**src/rtl/param_sync_fifo.sv**
```systemverilog
// Single-clock circular FIFO. The occupancy counter drives all status flags, and depth may be any integer >= 2.
// Read data is registered; error flags are sticky.
module param_sync_fifo #(
    parameter int DATA_W    = 8,
    parameter int DEPTH     = 16,
    parameter int AF_THRESH = DEPTH - 2,
    parameter int AE_THRESH = 2,
    parameter int CNT_W     = $clog2(DEPTH + 1)
) (
    input  logic              clk,
    input  logic              rst_n,
    input  logic              flush_i,
    input  logic              clr_err_i,
    input  logic              wr_en_i,
    input  logic [DATA_W-1:0] wr_data_i,
    input  logic              rd_en_i,
    output logic [DATA_W-1:0] rd_data_o,
    output logic              rd_valid_o,
    output logic              full_o,
    output logic              empty_o,
    output logic              almost_full_o,
    output logic              almost_empty_o,
    output logic [CNT_W-1:0]  count_o,
    output logic              overflow_o,
    output logic              underflow_o
);

    localparam int PTR_W = (DEPTH > 1) ? $clog2(DEPTH) : 1;
    localparam logic [PTR_W-1:0] PTR_LAST = PTR_W'(DEPTH - 1);

    logic [DATA_W-1:0] mem [DEPTH];

    logic [PTR_W-1:0]  wr_ptr_q, wr_ptr_d;
    logic [PTR_W-1:0]  rd_ptr_q, rd_ptr_d;
    logic [CNT_W-1:0]  count_q, count_d;
    logic [DATA_W-1:0] rd_data_q;
    logic              rd_valid_q;
    logic              overflow_q, overflow_d;
    logic              underflow_q, underflow_d;

    logic rd_acc, wr_acc, ovf_evt, unf_evt;

    // Flags decode the registered count only.
    assign full_o         = (count_q == CNT_W'(DEPTH));
    assign empty_o        = (count_q == '0);
    assign almost_full_o  = (count_q >= CNT_W'(AF_THRESH));
    assign almost_empty_o = (count_q <= CNT_W'(AE_THRESH));

    // Flush masks both requests, so nothing is accepted and no error is raised that cycle.
    assign rd_acc  = rd_en_i & ~empty_o & ~flush_i;
    assign wr_acc  = wr_en_i & (~full_o | rd_acc) & ~flush_i;
    assign ovf_evt = wr_en_i & ~wr_acc & ~flush_i;
    assign unf_evt = rd_en_i & empty_o & ~flush_i;

    always_comb begin
        wr_ptr_d = wr_ptr_q;
        rd_ptr_d = rd_ptr_q;
        count_d  = count_q;
        if (flush_i) begin
            wr_ptr_d = '0;
            rd_ptr_d = '0;
            count_d  = '0;
        end else begin
            if (wr_acc) begin
                wr_ptr_d = (wr_ptr_q == PTR_LAST) ? '0 : wr_ptr_q + PTR_W'(1);
            end
            if (rd_acc) begin
                rd_ptr_d = (rd_ptr_q == PTR_LAST) ? '0 : rd_ptr_q + PTR_W'(1);
            end
            if (wr_acc && !rd_acc) begin
                count_d = count_q + CNT_W'(1);
            end else if (rd_acc && !wr_acc) begin
                count_d = count_q - CNT_W'(1);
            end
        end
    end

    // A new error event takes precedence over a simultaneous clear.
    always_comb begin
        overflow_d  = overflow_q;
        underflow_d = underflow_q;
        if (clr_err_i) begin
            overflow_d  = 1'b0;
            underflow_d = 1'b0;
        end
        if (ovf_evt) begin
            overflow_d = 1'b1;
        end
        if (unf_evt) begin
            underflow_d = 1'b1;
        end
    end

    always_ff @(posedge clk) begin
        if (!rst_n) begin
            wr_ptr_q    <= '0;
            rd_ptr_q    <= '0;
            count_q     <= '0;
            rd_data_q   <= '0;
            rd_valid_q  <= 1'b0;
            overflow_q  <= 1'b0;
            underflow_q <= 1'b0;
        end else begin
            wr_ptr_q    <= wr_ptr_d;
            rd_ptr_q    <= rd_ptr_d;
            count_q     <= count_d;
            rd_valid_q  <= rd_acc;
            overflow_q  <= overflow_d;
            underflow_q <= underflow_d;
            if (rd_acc) begin
                rd_data_q <= mem[rd_ptr_q];
            end
        end
    end

    // Storage has no reset. When the FIFO is full, a read and a write to the same slot return the old word.
    always_ff @(posedge clk) begin
        if (rst_n && wr_acc) begin
            mem[wr_ptr_q] <= wr_data_i;
        end
    end

    assign rd_data_o   = rd_data_q;
    assign rd_valid_o  = rd_valid_q;
    assign count_o     = count_q;
    assign overflow_o  = overflow_q;
    assign underflow_o = underflow_q;

endmodule

```
**config.mk**
```make
export PLATFORM = asap7
export DESIGN_NAME = param_sync_fifo
export DESIGN_NICKNAME = d
export VERILOG_FILES = /design/src/rtl/param_sync_fifo.sv
export SDC_FILE = /design/constraint.sdc
export NUM_CORES = 1
export LEC_CHECK = 0
export ABC_AREA = 1
export BUFFER_PORTS_ARGS = -buffer_cell BUFx2_ASAP7_75t_R
export CAP_MARGIN = 20
export CELL_PAD_IN_SITES_DETAIL_PLACEMENT = 1
export CELL_PAD_IN_SITES_GLOBAL_PLACEMENT = 1
export CORE_UTILIZATION = 54
export CORNER = TC
export DETAILED_ROUTE_END_ITERATION = 10
export GPL_ROUTABILITY_DRIVEN = 0
export MAX_ROUTING_LAYER = M5
export PLACE_DENSITY = 0.91
export RECOVER_POWER = 25
export SLEW_MARGIN = 20
export SYNTH_ARGS = -nofsm -noshare
export SYNTH_HDL_FRONTEND = slang
export SYNTH_SLANG_ARGS = --single-unit
```
**constraint.sdc**
```tcl
# times in ps, capacitances in fF
create_clock -name clk -period 600 [get_ports clk]
set_clock_uncertainty 10 [all_clocks]
set_input_delay 60 -clock clk [delete_from_list [all_inputs] [get_ports clk]]
set_output_delay 60 -clock clk [all_outputs]
set_load 5 [all_outputs]
```
* Word level (Yosys, flattened, before mapping)
Memory sizes are Yosys's and may differ from the RTL's. A register that Yosys moved wholly into a read port is not among the register bits. Cells that the tools add are included.
Operators by class: mux-type cells 9, magnitude comparators 2, bitwise operators 14, equal/unequal tests 3, reduce and logical (&&, ||, !) cells 11, add/sub/neg operators 4
Operators by type and width (number):
- $mux 5 | 2
- $add 4x1->4 const B | 2
- $and 1x1->1 | 8
- $eq 4x4->1 const B | 2
- $mux 4 | 2
- $reduce_bool 2->1 | 3
- $add 5x1->5 const B | 1
- $eq 5x5->1 const B | 1
- $ge 5x4->1 const B | 1
- $le 5x2->1 const B | 1
- $logic_not 5->1 | 1
- $mux 1 | 5
- $not 1->1 | 5
- $sub 5x1->5 const B | 1
- $logic_and 1x1->1 | 3
- $logic_not 1->1 | 3
- $reduce_or 2->1 | 1
- $or 1x1->1 | 1
Word-level totals: flip-flop bits (word level) 16, bits of input ports 14, RAM bits 128, memories kept 1, output and inout bits 20, word-level logic and storage cells 50
Memories:
- mem | words 16, width 8, read ports 1, clocked after Yosys merged registers in 1, write ports 1, RTL line 31 | logic [DATA_W-1:0] mem [DEPTH];

* Logic depth before layout (Yosys ltp)
Gate-level depths: netlist of run 1.
depth in word-level cells 11, gate-level depth with buffers 12, depth with buffers taken out 11

* Least setup slack after synthesis of run 1
OpenSTA, ideal clock, no wires.
path kind register to register, from register count_q[4], in the netlist count_o[4], to register count_q[3], in the netlist count_o[3], data arrival time 360.6 ps, setup time 21.6 ps, buffers on the path 0, period minus slack after synthesis 392.2 ps, slack 207.8 ps, required time 568.4 ps, stages on the path, launching flop included 11, cell sequence DFFHQNx1 > INVx1 > NOR2x1 > NAND2x1 > NAND2x1 > NAND2x1 > INVx1 > FAx1 > XNOR2x2 > OA21x2 > AOI21x1
Between the ends: longest elaborated chain between the ends 10
Ends and longest elaborated chain:
- start: declaration | RTL line 35 | logic [CNT_W-1:0] count_q, count_d;
- start signal: assignment | RTL line 106 | count_q <= count_d;
- $logic_not 5->1 | RTL line 45 | assign empty_o = (count_q == '0);
- $not 1->1 | RTL line 50 | assign rd_acc = rd_en_i & ~empty_o & ~flush_i;
- $and 1x1->1 (2 in a row) | RTL line 50
- $or 1x1->1 | RTL line 51 | assign wr_acc = wr_en_i & (~full_o | rd_acc) & ~flush_i;
- $and 1x1->1 (2 in a row) | RTL line 51
- $logic_not 1->1 | RTL line 72 | end else if (rd_acc && !wr_acc) begin
- $logic_and 1x1->1 | RTL line 72
- $reduce_bool 2->1 (no line)
Several ways; a longest one is shown, not always the timed one. A chain may end at the register's enable or synchronous reset.

==> results of run 1 <==
[layout make-up]
class / count / area [um^2] / area share (%)
clock inverters: 9 / 1.66 / 1.47
multi-input cells: 525 / 52.8 / 46.7
repair buffers: 37 / 2.74 / 2.42
inverters: 78 / 3.41 / 3.01
well taps: 104 / 3.03 / 2.68
clock buffers: 23 / 5.21 / 4.60
flip-flops and latches: 152 / 44.3 / 39.1
[routing by layer]
layer | up-vias | wire length [um] | global-route usage, %
M1 | 2669 | - | -
M3 | 385 | 1160 | 22.7
M5 | 0 | 33 | 2.28
M4 | 30 | 211 | 2.61
M7 | - | 0 | -
M2 | 3935 | 903 | 24.7
M6 | 0 | 0 | -
[critical path, delay by kind of cell (launching register included)]
family	cells	cell delay (ps)
AO/OA/AOI/OAI	5	131
flip-flops	1	109
buffers and inverters	1	111
AND/OR/NAND/NOR	1	94
[cell families after synthesis]
group                      Yosys count  share of synthesized area [%]
AOI/OAI and AO/OA                  305                           29.4
and+or+nand+nor                    213                           18.5
DFF                                152                           40.5
buffers and inverters              140                           10.6
xor gates and xnor gates             6                          0.879
adders and majority gates            1                          0.186
[registers in the layout (all words and copies together) (netlist names)]
| name | flops |
|---|---|
| count_o | 5 |
| rd_ptr_q | 4 |
| rd_valid_o | 1 |
| overflow_o | 1 |
| rd_data_o | 8 |
| mem | 128 |
| wr_ptr_q | 4 |
| underflow_o | 1 |
[final timing paths]
| check | start | to | cells after the start |
|---|---|---|---|
| max | rd_ptr_q[0] | rd_data_o[3] | 7 |
| min | rst_n | overflow_o | 2 |
| max reg2reg | rd_ptr_q[0] | rd_data_o[3] | 7 |
| min reg2reg | mem[2][0] | mem[2][0] | 1 |
[cells in the final DEF (no fill, tap or decap), types with 4 or more instances in the layout]
cell type | Yosys | routed
BUFx2 | 32 | 34
OR3x1 | 10 | 10
OA211x2 | 10 | 10
OAI21x1 | 105 | 105
NOR2x1 | 41 | 41
DFFHQNx1 | 152 | 152
OA21x2 | 58 | 58
XOR2x2 | 5 | 5
NAND2x1 | 121 | 122
INVx1 | 77 | 78
AOI221x1 | 4 | 4
AND2x2 | 6 | 10
AO221x1 | 4 | 4
AO21x1 | 104 | 104
AND3x1 | 13 | 17
BUFx10 | 0 | 18
NAND2x2 | 11 | 10
AOI21x1 | 20 | 20
INVx6 | 0 | 4
[stage by stage]
step / setup slack [ps] / cell area [um^2] / cells / hold slack, ps
after floorplan: 208 / 109 / 817 / 39.3
after global placement: 163 / 107 / 895 / 41.0
after detailed placement: 148 / 107 / 895 / 41.6
after CTS: 142 / 114 / 928 / 2.19
after global routing: 119 / 113 / 928 / -0.931
final: 133 / 113 / 928 / 3.19
[where the power goes]
group	switching [mW]	internal, mW	leakage (nW)
logic	0.0325	0.0240	70.8
clock network	0.135	0.194	9.26
registers	0.00902	0.317	32.9
total	0.176	0.535	113
==> summary.txt, run 1 <==
Outcome
  – Status: finished clean

Routing
  – Antenna violation net count after detailed routing: 0
  – Via density: 7.56
  – Initial DRC Count: 143
  – Drt wl/cell: 2.49 um
  – Routed WL: 2.31 mm
  – Vias: 7019
  – DRT Pass-1 Iters: 4
  – DRC: 0

GRT
  – GRT Overall Usage: 14.1%
  – First-pass GRT wire length: 3.58 mm
  – Largest net degree at the start of global routing: 34
  – Vias in the first global route: 6605
  – Grt ovf: 0

Synthesis
  – Area contributors post-synth: DFFHQNx1 40%, OAI21x1 11%, NAND2x1 9.7%
  – Synth unique cells: 28
  – #FFs+latches synth: 152
  – Synthesized Nets: 832
  – Top-count cell post-synth: DFFHQNx1
  – Sequential-to-total area share from yosys stat: 40.5%
  – Post-Syn Area: 109 um^2
  – YS warnings: 1
  – Area leader, netlist: DFFHQNx1
  – Mean post-synth cell area: 0.134 um^2
  – Post-Syn Instances: 817
  – Commonest cells in the netlist: 152 x DFFHQNx1, 121 x NAND2x1, 105 x OAI21x1
  – Synth top area share: 40.5%
  – Post-synthesis async set-or-reset flop share: 0%
  – Ys flop type: DFFHQNx1

Flow run
  – Max_cap viols: 0

Worst setup path
  – CP Launch Type: register
  – Setup CP Type: register to register
  – Crit-path cells: NOR2x1, INVx1, OA21x2, OA21x2, AOI21x1, AO21x1, OA21x2
  – Most used cell, CP: OA21x2
  – CP arrival: 536 ps
  – Worst Path Max Fanout: 21
  – Req. time, crit path: 670 ps
  – Reg2Reg Setup Slack: 133 ps
  – Slowest-stage cell, CP: INVx1
  – Max incr delay on CP: 111 ps
  – CP endpoint kind: register

Power
  – Total Power: 0.711 mW
  – Power density over cell area: 6280 nW/um^2
  – Static leakage: 113 nW
  – Worst vdd ir: 1880 uV

Finish
  – Filler instances: 1338
  – Layout cell share with drive strength beyond 1: 19.9%
  – Core Util, Final: 56.8%
  – Antenna Cells: 0
  – Syn-to-layout area delta: 3.41%
  – Nets@finish: 826

Clocking
  – Later-pin clock latency in the skew report: 86 ps
  – CTS Buf Count: 17
  – CTS H-tree depth: 4
  – Root Buffer Master: BUFx4
  – CTS sink cnt: 152
  – CTS tree: done
  – Clock Path Buffers: 2
  – Clock transition at path regs: 17 ps
  – Post_cts resized: 0
  – Hold_buf cts: 1
  – Post-CTS setup buffer count: 0

Floorplanning
  – Die Span X: 16.2 um
  – Core Rows: 52
  – Full die area: 264 um^2
  – Initial Util: 54.9%
  – Die H: 16.2 um
  – Core ar.: 199 um^2
  – I/O pins: 34

Timing
  – Final Hold Fails: 0
  – Max-slew headroom: 26.4%
  – # setup viols final: 0
  – Fin crit share: 77.8%
  – Setup TNS: 0 ps
  – Pins Over Slew Limit: 0
  – Tmin final: 467 ps
  – Slew @ Worst Pin: 235 ps
  – RSZ-0062 raised after global routing: no
  – F_max: 2.14 GHz

Place
  – # port buffers: 33
  – Detail Placement HPWL: 1.61 mm

Hold path
  – Worst Hold Class: primary input to register
Note: power is estimated with default switching activity, not from simulation.
==> run 2, diff against run 1 <==
--- a/config.mk
+++ b/config.mk
@@ -10,12 +10,12 @@
 export CAP_MARGIN = 20
 export CELL_PAD_IN_SITES_DETAIL_PLACEMENT = 1
 export CELL_PAD_IN_SITES_GLOBAL_PLACEMENT = 1
-export CORE_UTILIZATION = 54
+export CORE_UTILIZATION = 50
 export CORNER = TC
 export DETAILED_ROUTE_END_ITERATION = 10
 export GPL_ROUTABILITY_DRIVEN = 0
 export MAX_ROUTING_LAYER = M5
-export PLACE_DENSITY = 0.91
+export PLACE_DENSITY = 0.86
 export RECOVER_POWER = 25
 export SLEW_MARGIN = 20
 export SYNTH_ARGS = -nofsm -noshare
==> constraint.sdc (replaced) <==
# times in ps, capacitances in fF
create_clock -name clk -period 465 [get_ports clk]
set_clock_uncertainty 10 [all_clocks]
set_input_delay 46.5 -clock clk [delete_from_list [all_inputs] [get_ports clk]]
set_output_delay 46.5 -clock clk [all_outputs]
set_load 5 [all_outputs]
==> run 2 against run 1 <==
Compared with the run above: global-route usage down 0.77 points; sequential power up 29%; cell area about the same; final cell count up 2.2%; utilization down 4.1 points; sequential share of layout area about the same; register-to-register slack worse by 97 ps; sequential cell count unchanged; routed wire length down 0.74%; count of clock-buffer cells in the layout up 2; non-clock buffer count up 19; first-iteration DRC count down 2.8%; critical path type unchanged.
==> summary.txt, run 2 (synthesis gave the netlist of run 1 again) <==
GRT
  – Vias in the first global route: 6846
  – GRT Overall Usage: 13.3%
  – Grt ovf: 0
  – First-pass GRT wire length: 3.63 mm
  – Largest net degree at the start of global routing: 34

Timing
  – RSZ-0062 raised after global routing: no
  – Max-slew headroom: 45.6%
  – # setup viols final: 0
  – Final Hold Fails: 0
  – Setup TNS: 0 ps
  – Pins Over Slew Limit: 0
  – Slew @ Worst Pin: 174 ps
  – F_max: 2.33 GHz
  – Tmin final: 429 ps
  – Fin crit share: 92.3%

Finish
  – Antenna Cells: 0
  – Largest register FFs: 128
  – Filler instances: 1435
  – Multi-input logic area: 52.8 um^2
  – Most common cell after layout, fill and taps aside: DFFHQNx1
  – Commonest non-fill, non-tap cells in the layout: 152 x DFFHQNx1, 122 x NAND2x1, 105 x OAI21x1
  – Syn-to-layout area delta: 3.46%
  – Final Non-Filler Cells: 948
  – Layout cell share with drive strength beyond 1: 21.5%
  – Nets@finish: 845
  – Core Util, Final: 52.7%
  – Biggest register: mem
  – FF+latch area: 44.3 um^2

Place
  – Detail Placement HPWL: 1.66 mm
  – # port buffers: 33
  – Placed insts: 915

Routing
  – Wire length on M2: 846 um
  – Vias: 6865
  – Routed WL: 2.29 mm
  – WL M3: 1.24 mm
  – DRT Pass-1 Iters: 4
  – Antenna violation net count after detailed routing: 0
  – Drt wl/cell: 2.42 um
  – DRC: 0
  – Via density: 7.24
  – Initial DRC Count: 139
  – M4 WL post-DR: 165 um

Clocking
  – Post-CTS setup buffer count: 0
  – Clock Path Buffers: 2
  – Later-pin clock latency in the skew report: 85 ps
  – CTS Buf Count: 17
  – Post_cts resized: 0
  – Root Buffer Master: BUFx4
  – CTS tree: done
  – CTS H-tree depth: 4
  – Hold_buf cts: 4
  – Clock transition at path regs: 16 ps
  – CTS sink cnt: 152

Worst setup path
  – CP Launch Type: register
  – Worst Path Max Fanout: 16
  – CP arrival: 484 ps
  – CP endpoint kind: register
  – Req. time, crit path: 520 ps
  – Setup CP Type: register to register

Floorplanning
  – Die H: 16.8 um
  – Core Rows: 54
  – Core ar.: 215 um^2
  – Die Span X: 16.8 um
  – Initial Util: 50.9%
  – I/O pins: 34
  – Full die area: 282 um^2

Power
  – Static leakage: 115 nW
  – Worst vdd ir: 2200 uV
  – Power density over cell area: 7580 nW/um^2

Flow run
  – Max_cap viols: 0

Outcome
  – Status: finished clean

Hold path
  – Worst Hold Class: primary input to register
==> run 2: cell count changes in the layout (fill, tap and decap cells not counted) <==
cell	change
BUFx10	+4
INVx2	+1
BUFx6f	+1
INVx5	-1
BUFx24	-3
INVx1	-1
CKINVDCx5p33	-2
BUFx4f	+1
INVx6	-4
BUFx3	+13
CKINVDCx6p67	-1
INVx3	+3
BUFx2	+5
==> run 2: final cells by class <==
cell class                      instances  area share, %
Clock buffer                           25           4.26
Clock inverter                          4          0.283
Inverter                               78           3.02
Multi-Input combinational cell        525           46.6
Sequential cell                       152           39.1
Tap cell                              108           2.78
Timing Repair Buffer                   56           3.87
==> run 2: final timing paths <==
path              slack (ps)    endpoint    startpoint  depth (start not counted)
setup / recovery          36   mem[1][7]    count_o[2]                          8
hold / removal             3  mem[12][4]  wr_data_i[4]                          2
setup reg to reg          36   mem[1][7]    count_o[2]                          8
hold reg to reg           41   mem[2][4]     mem[2][4]                          1
==> run 2: report_power, final <==
group / internal [mW] / total, mW / switching [mW]
sequential: 0.410 / 0.421 / 0.0109
clock: 0.215 / 0.362 / 0.147
combinational: 0.0313 / 0.0750 / 0.0436
total: 0.657 / 0.859 / 0.202
==> run 2: per-layer routing <==
metal  vias to the layer above  global-route usage (%)  share of wire, %
M4                          36                    1.97               7.2
M1                        2704                       -                 -
M2                        3866                    22.2                37
M5                           0                    2.05               1.9
M3                         259                    22.9                54
M6                           0                       -                 0
M7                           -                       -                 0
==> run 2: critical path: stages, from the launching register on <==
cell and delay, ps:
DFFHQNx1 70, NAND2x1 43, NOR3x2 26, AOI21x1 42, AND2x2 37, AND3x1 36, AND3x1 97, NAND2x1 27
OAI21x1 14
==> run 2: per-stage QoR <==
stage	instance area (um^2)	setup slack (ps)	power (mW)	hold slack, ps
final	113	35.7	0.859	2.89
after global routing	113	24.9	0.876	0.669
after CTS	114	59.5	0.862	2.85
after detailed placement	109	66.7	0.509	41.5
after global placement	109	74.3	0.507	40.9
after floorplan	109	72.8	0.494	39.3
==> run 3, diff against run 2 <==
--- a/config.mk
+++ b/config.mk
@@ -9,8 +9,8 @@
 export BUFFER_PORTS_ARGS = -buffer_cell BUFx2_ASAP7_75t_R
 export CAP_MARGIN = 20
 export CELL_PAD_IN_SITES_DETAIL_PLACEMENT = 1
-export CELL_PAD_IN_SITES_GLOBAL_PLACEMENT = 1
-export CORE_UTILIZATION = 50
+export CELL_PAD_IN_SITES_GLOBAL_PLACEMENT = 2
+export CORE_UTILIZATION = 42
 export CORNER = TC
 export DETAILED_ROUTE_END_ITERATION = 10
 export GPL_ROUTABILITY_DRIVEN = 0
==> run 3 against run 2 <==
Compared with the run above: count of clock-buffer cells in the layout decreased by 1; non-clock buffer count is 6 higher; total power rose by 0.65%; sequential power about the same; worst setup slack improved by 14 ps; worst hold slack improved by 1.9 ps; cell area is 1.0% higher; first-iteration DRC count increased by 11%; clock power grew 2%; critical path type unchanged; critical endpoint is now mem[3][7]; largest power group unchanged.
==> summary.txt, run 3 (synthesis gave the netlist of run 1 again) <==
Worst setup path
  – Slowest-stage cell, CP: DFFHQNx1
  – Most used cell, CP: NAND2x1
  – CP Launch Type: register
  – CP endpoint kind: register
  – CP arrival: 482 ps
  – Worst Reg-to-Reg Cells: 9
  – Reg2Reg Setup Slack: 50 ps
  – Crit-path cells: NAND2x1, NOR3x2, AOI21x1, AND3x1, NAND2x2, OR3x1, BUFx3, NAND2x1, OAI21x1
  – FF-to-FF End: mem[3][7]
  – Req. time, crit path: 532 ps
  – Crit Reg-Reg Startpoint: count_o[2]
  – Worst path top cell family by delay: simple AND/OR/NAND/NOR gates
  – Max incr delay on CP: 71 ps
  – Setup CP Type: register to register
  – Worst Path Max Fanout: 12
  – Worst path bufs/invs: 1

GRT
  – Grt ovf: 0
  – GRT Overall Usage: 10.7%
  – Vias in the first global route: 6222
  – Largest net degree at the start of global routing: 34
  – First-pass GRT wire length: 3.35 mm

Timing
  – Slew @ Worst Pin: 165 ps
  – RSZ-0062 raised after global routing: no
  – # setup viols final: 0
  – Setup TNS: 0 ps
  – Max-slew headroom: 48.6%
  – Final Hold Fails: 0
  – F_max: 2.41 GHz
  – Pins Over Slew Limit: 0
  – Fin crit share: 89.3%
  – Tmin final: 415 ps

Routing
  – Wire length on M2: 879 um
  – DRC: 0
  – Via density: 6.92
  – DRT Pass-1 Iters: 3
  – Top sig layer: M5
  – WL M3: 1.16 mm
  – Antenna violation net count after detailed routing: 0
  – M4 WL post-DR: 110 um
  – Initial DRC Count: 154
  – Drt wl/cell: 2.25 um
  – Vias: 6693
  – Routed WL: 2.17 mm

Floorplanning
  – Die H: 18.1 um
  – Die Span X: 18.1 um
  – Core ar.: 256 um^2
  – Initial Util: 42.7%
  – Core Rows: 59
  – Full die area: 329 um^2
  – I/O pins: 34

Power
  – Combinational Power Share: 8.5%
  – Static leakage: 116 nW
  – Psw: 0.208 mW
  – Flop pwr share: 48.7%
  – Int Power: 0.656 mW
  – Total Power: 0.864 mW
  – Worst vdd ir: 2580 uV
  – Power density over cell area: 7550 nW/um^2
  – Switching Share: 24.1%
  – Clock Power Share: 42.8%

Clocking
  – Post_cts resized: 0
  – Clock transition at path regs: 16 ps
  – Root Buffer Master: BUFx4
  – Later-pin clock latency in the skew report: 85 ps
  – CTS tree: done
  – Clock Path Buffers: 2
  – CTS Buf Count: 17
  – CTS H-tree depth: 4
  – CTS sink cnt: 152

Finish
  – Layout cell share with drive strength beyond 1: 22.5%
  – Antenna Cells: 0
  – Biggest register: mem
  – Nets@finish: 851
  – Commonest non-fill, non-tap cells in the layout: 152 x DFFHQNx1, 122 x NAND2x1, 105 x OAI21x1
  – Finished Cell Area: 114 um^2
  – Core Util, Final: 44.6%
  – Largest register FFs: 128
  – Syn-to-layout area delta: 4.53%
  – Most common cell after layout, fill and taps aside: DFFHQNx1

Outcome
  – Status: finished clean

Flow run
  – Max_cap viols: 0

Place
  – # port buffers: 33
  – Detail Placement HPWL: 1.56 mm
  – DP Area: 109 um^2

Hold path
  – Hold Path End: mem[12][1]
  – Worst Hold Class: primary input to register
  – Hold wc startpoint: wr_data_i[1]
  – Worst hold stages: 2
run 3: power by group through the flow:
| stage | logic, mW | clock network, mW | registers, mW |
|---|---|---|---|
| after global routing | 0.0773 | 0.385 | 0.421 |
| after CTS | 0.0743 | 0.373 | 0.421 |
| final | 0.0734 | 0.370 | 0.421 |
| after floorplan | 0.0619 | 0 | 0.432 |
| after global placement | 0.0732 | 0 | 0.433 |
| after detailed placement | 0.0737 | 0 | 0.434 |
run 3: final cells by class:
type,instances,area [um^2]
tap,118,3.44
fill,1621,142
multi-input combinational,525,53.0
clock buffer,24,4.68
clock inverter,8,0.671
inverter,78,3.43
timing repair buffer,62,4.88
sequential,152,44.3
run 3: metrics by stage:
| step | hold slack (ps) | worst slack (ps) | cells |
|---|---|---|---|
| after detailed placement | 41.4 | 73.2 | 928 |
| after floorplan | 39.3 | 72.8 | 817 |
| final | 4.82 | 49.6 | 967 |
| after global routing | 2.33 | 34.4 | 967 |
| after CTS | 0.735 | 65.7 | 964 |
| after global placement | 41.0 | 79.3 | 928 |
run 3: worst max path at each step:
stage	startpoint	to	slack, ps	cells past startpoint
2_1_floorplan	count_o[4]	count_o[3]	73	10
4_1_cts	count_o[2]	mem[6][3]	66	8
6_report	count_o[2]	mem[3][7]	50	9
5_1_grt	count_o[2]	mem[3][4]	34	9
3_5_place_dp	count_o[2]	mem[6][3]	73	8
3_3_place_gp	count_o[2]	mem[6][6]	79	8
run 3: what timing repair did:
action | CTS | global route
hold buffers | 4 | 3
setup buffers | 0 | 0
hold endpoints to repair | 2 | 4
run 3: per-layer routing:
| metal | GRT usage (%) | up-vias |
|---|---|---|
| M7 | - | - |
| M6 | - | 0 |
| M5 | 1.39 | 0 |
| M4 | 1.96 | 23 |
| M3 | 18.1 | 193 |
| M2 | 18.3 | 3758 |
| M1 | - | 2719 |
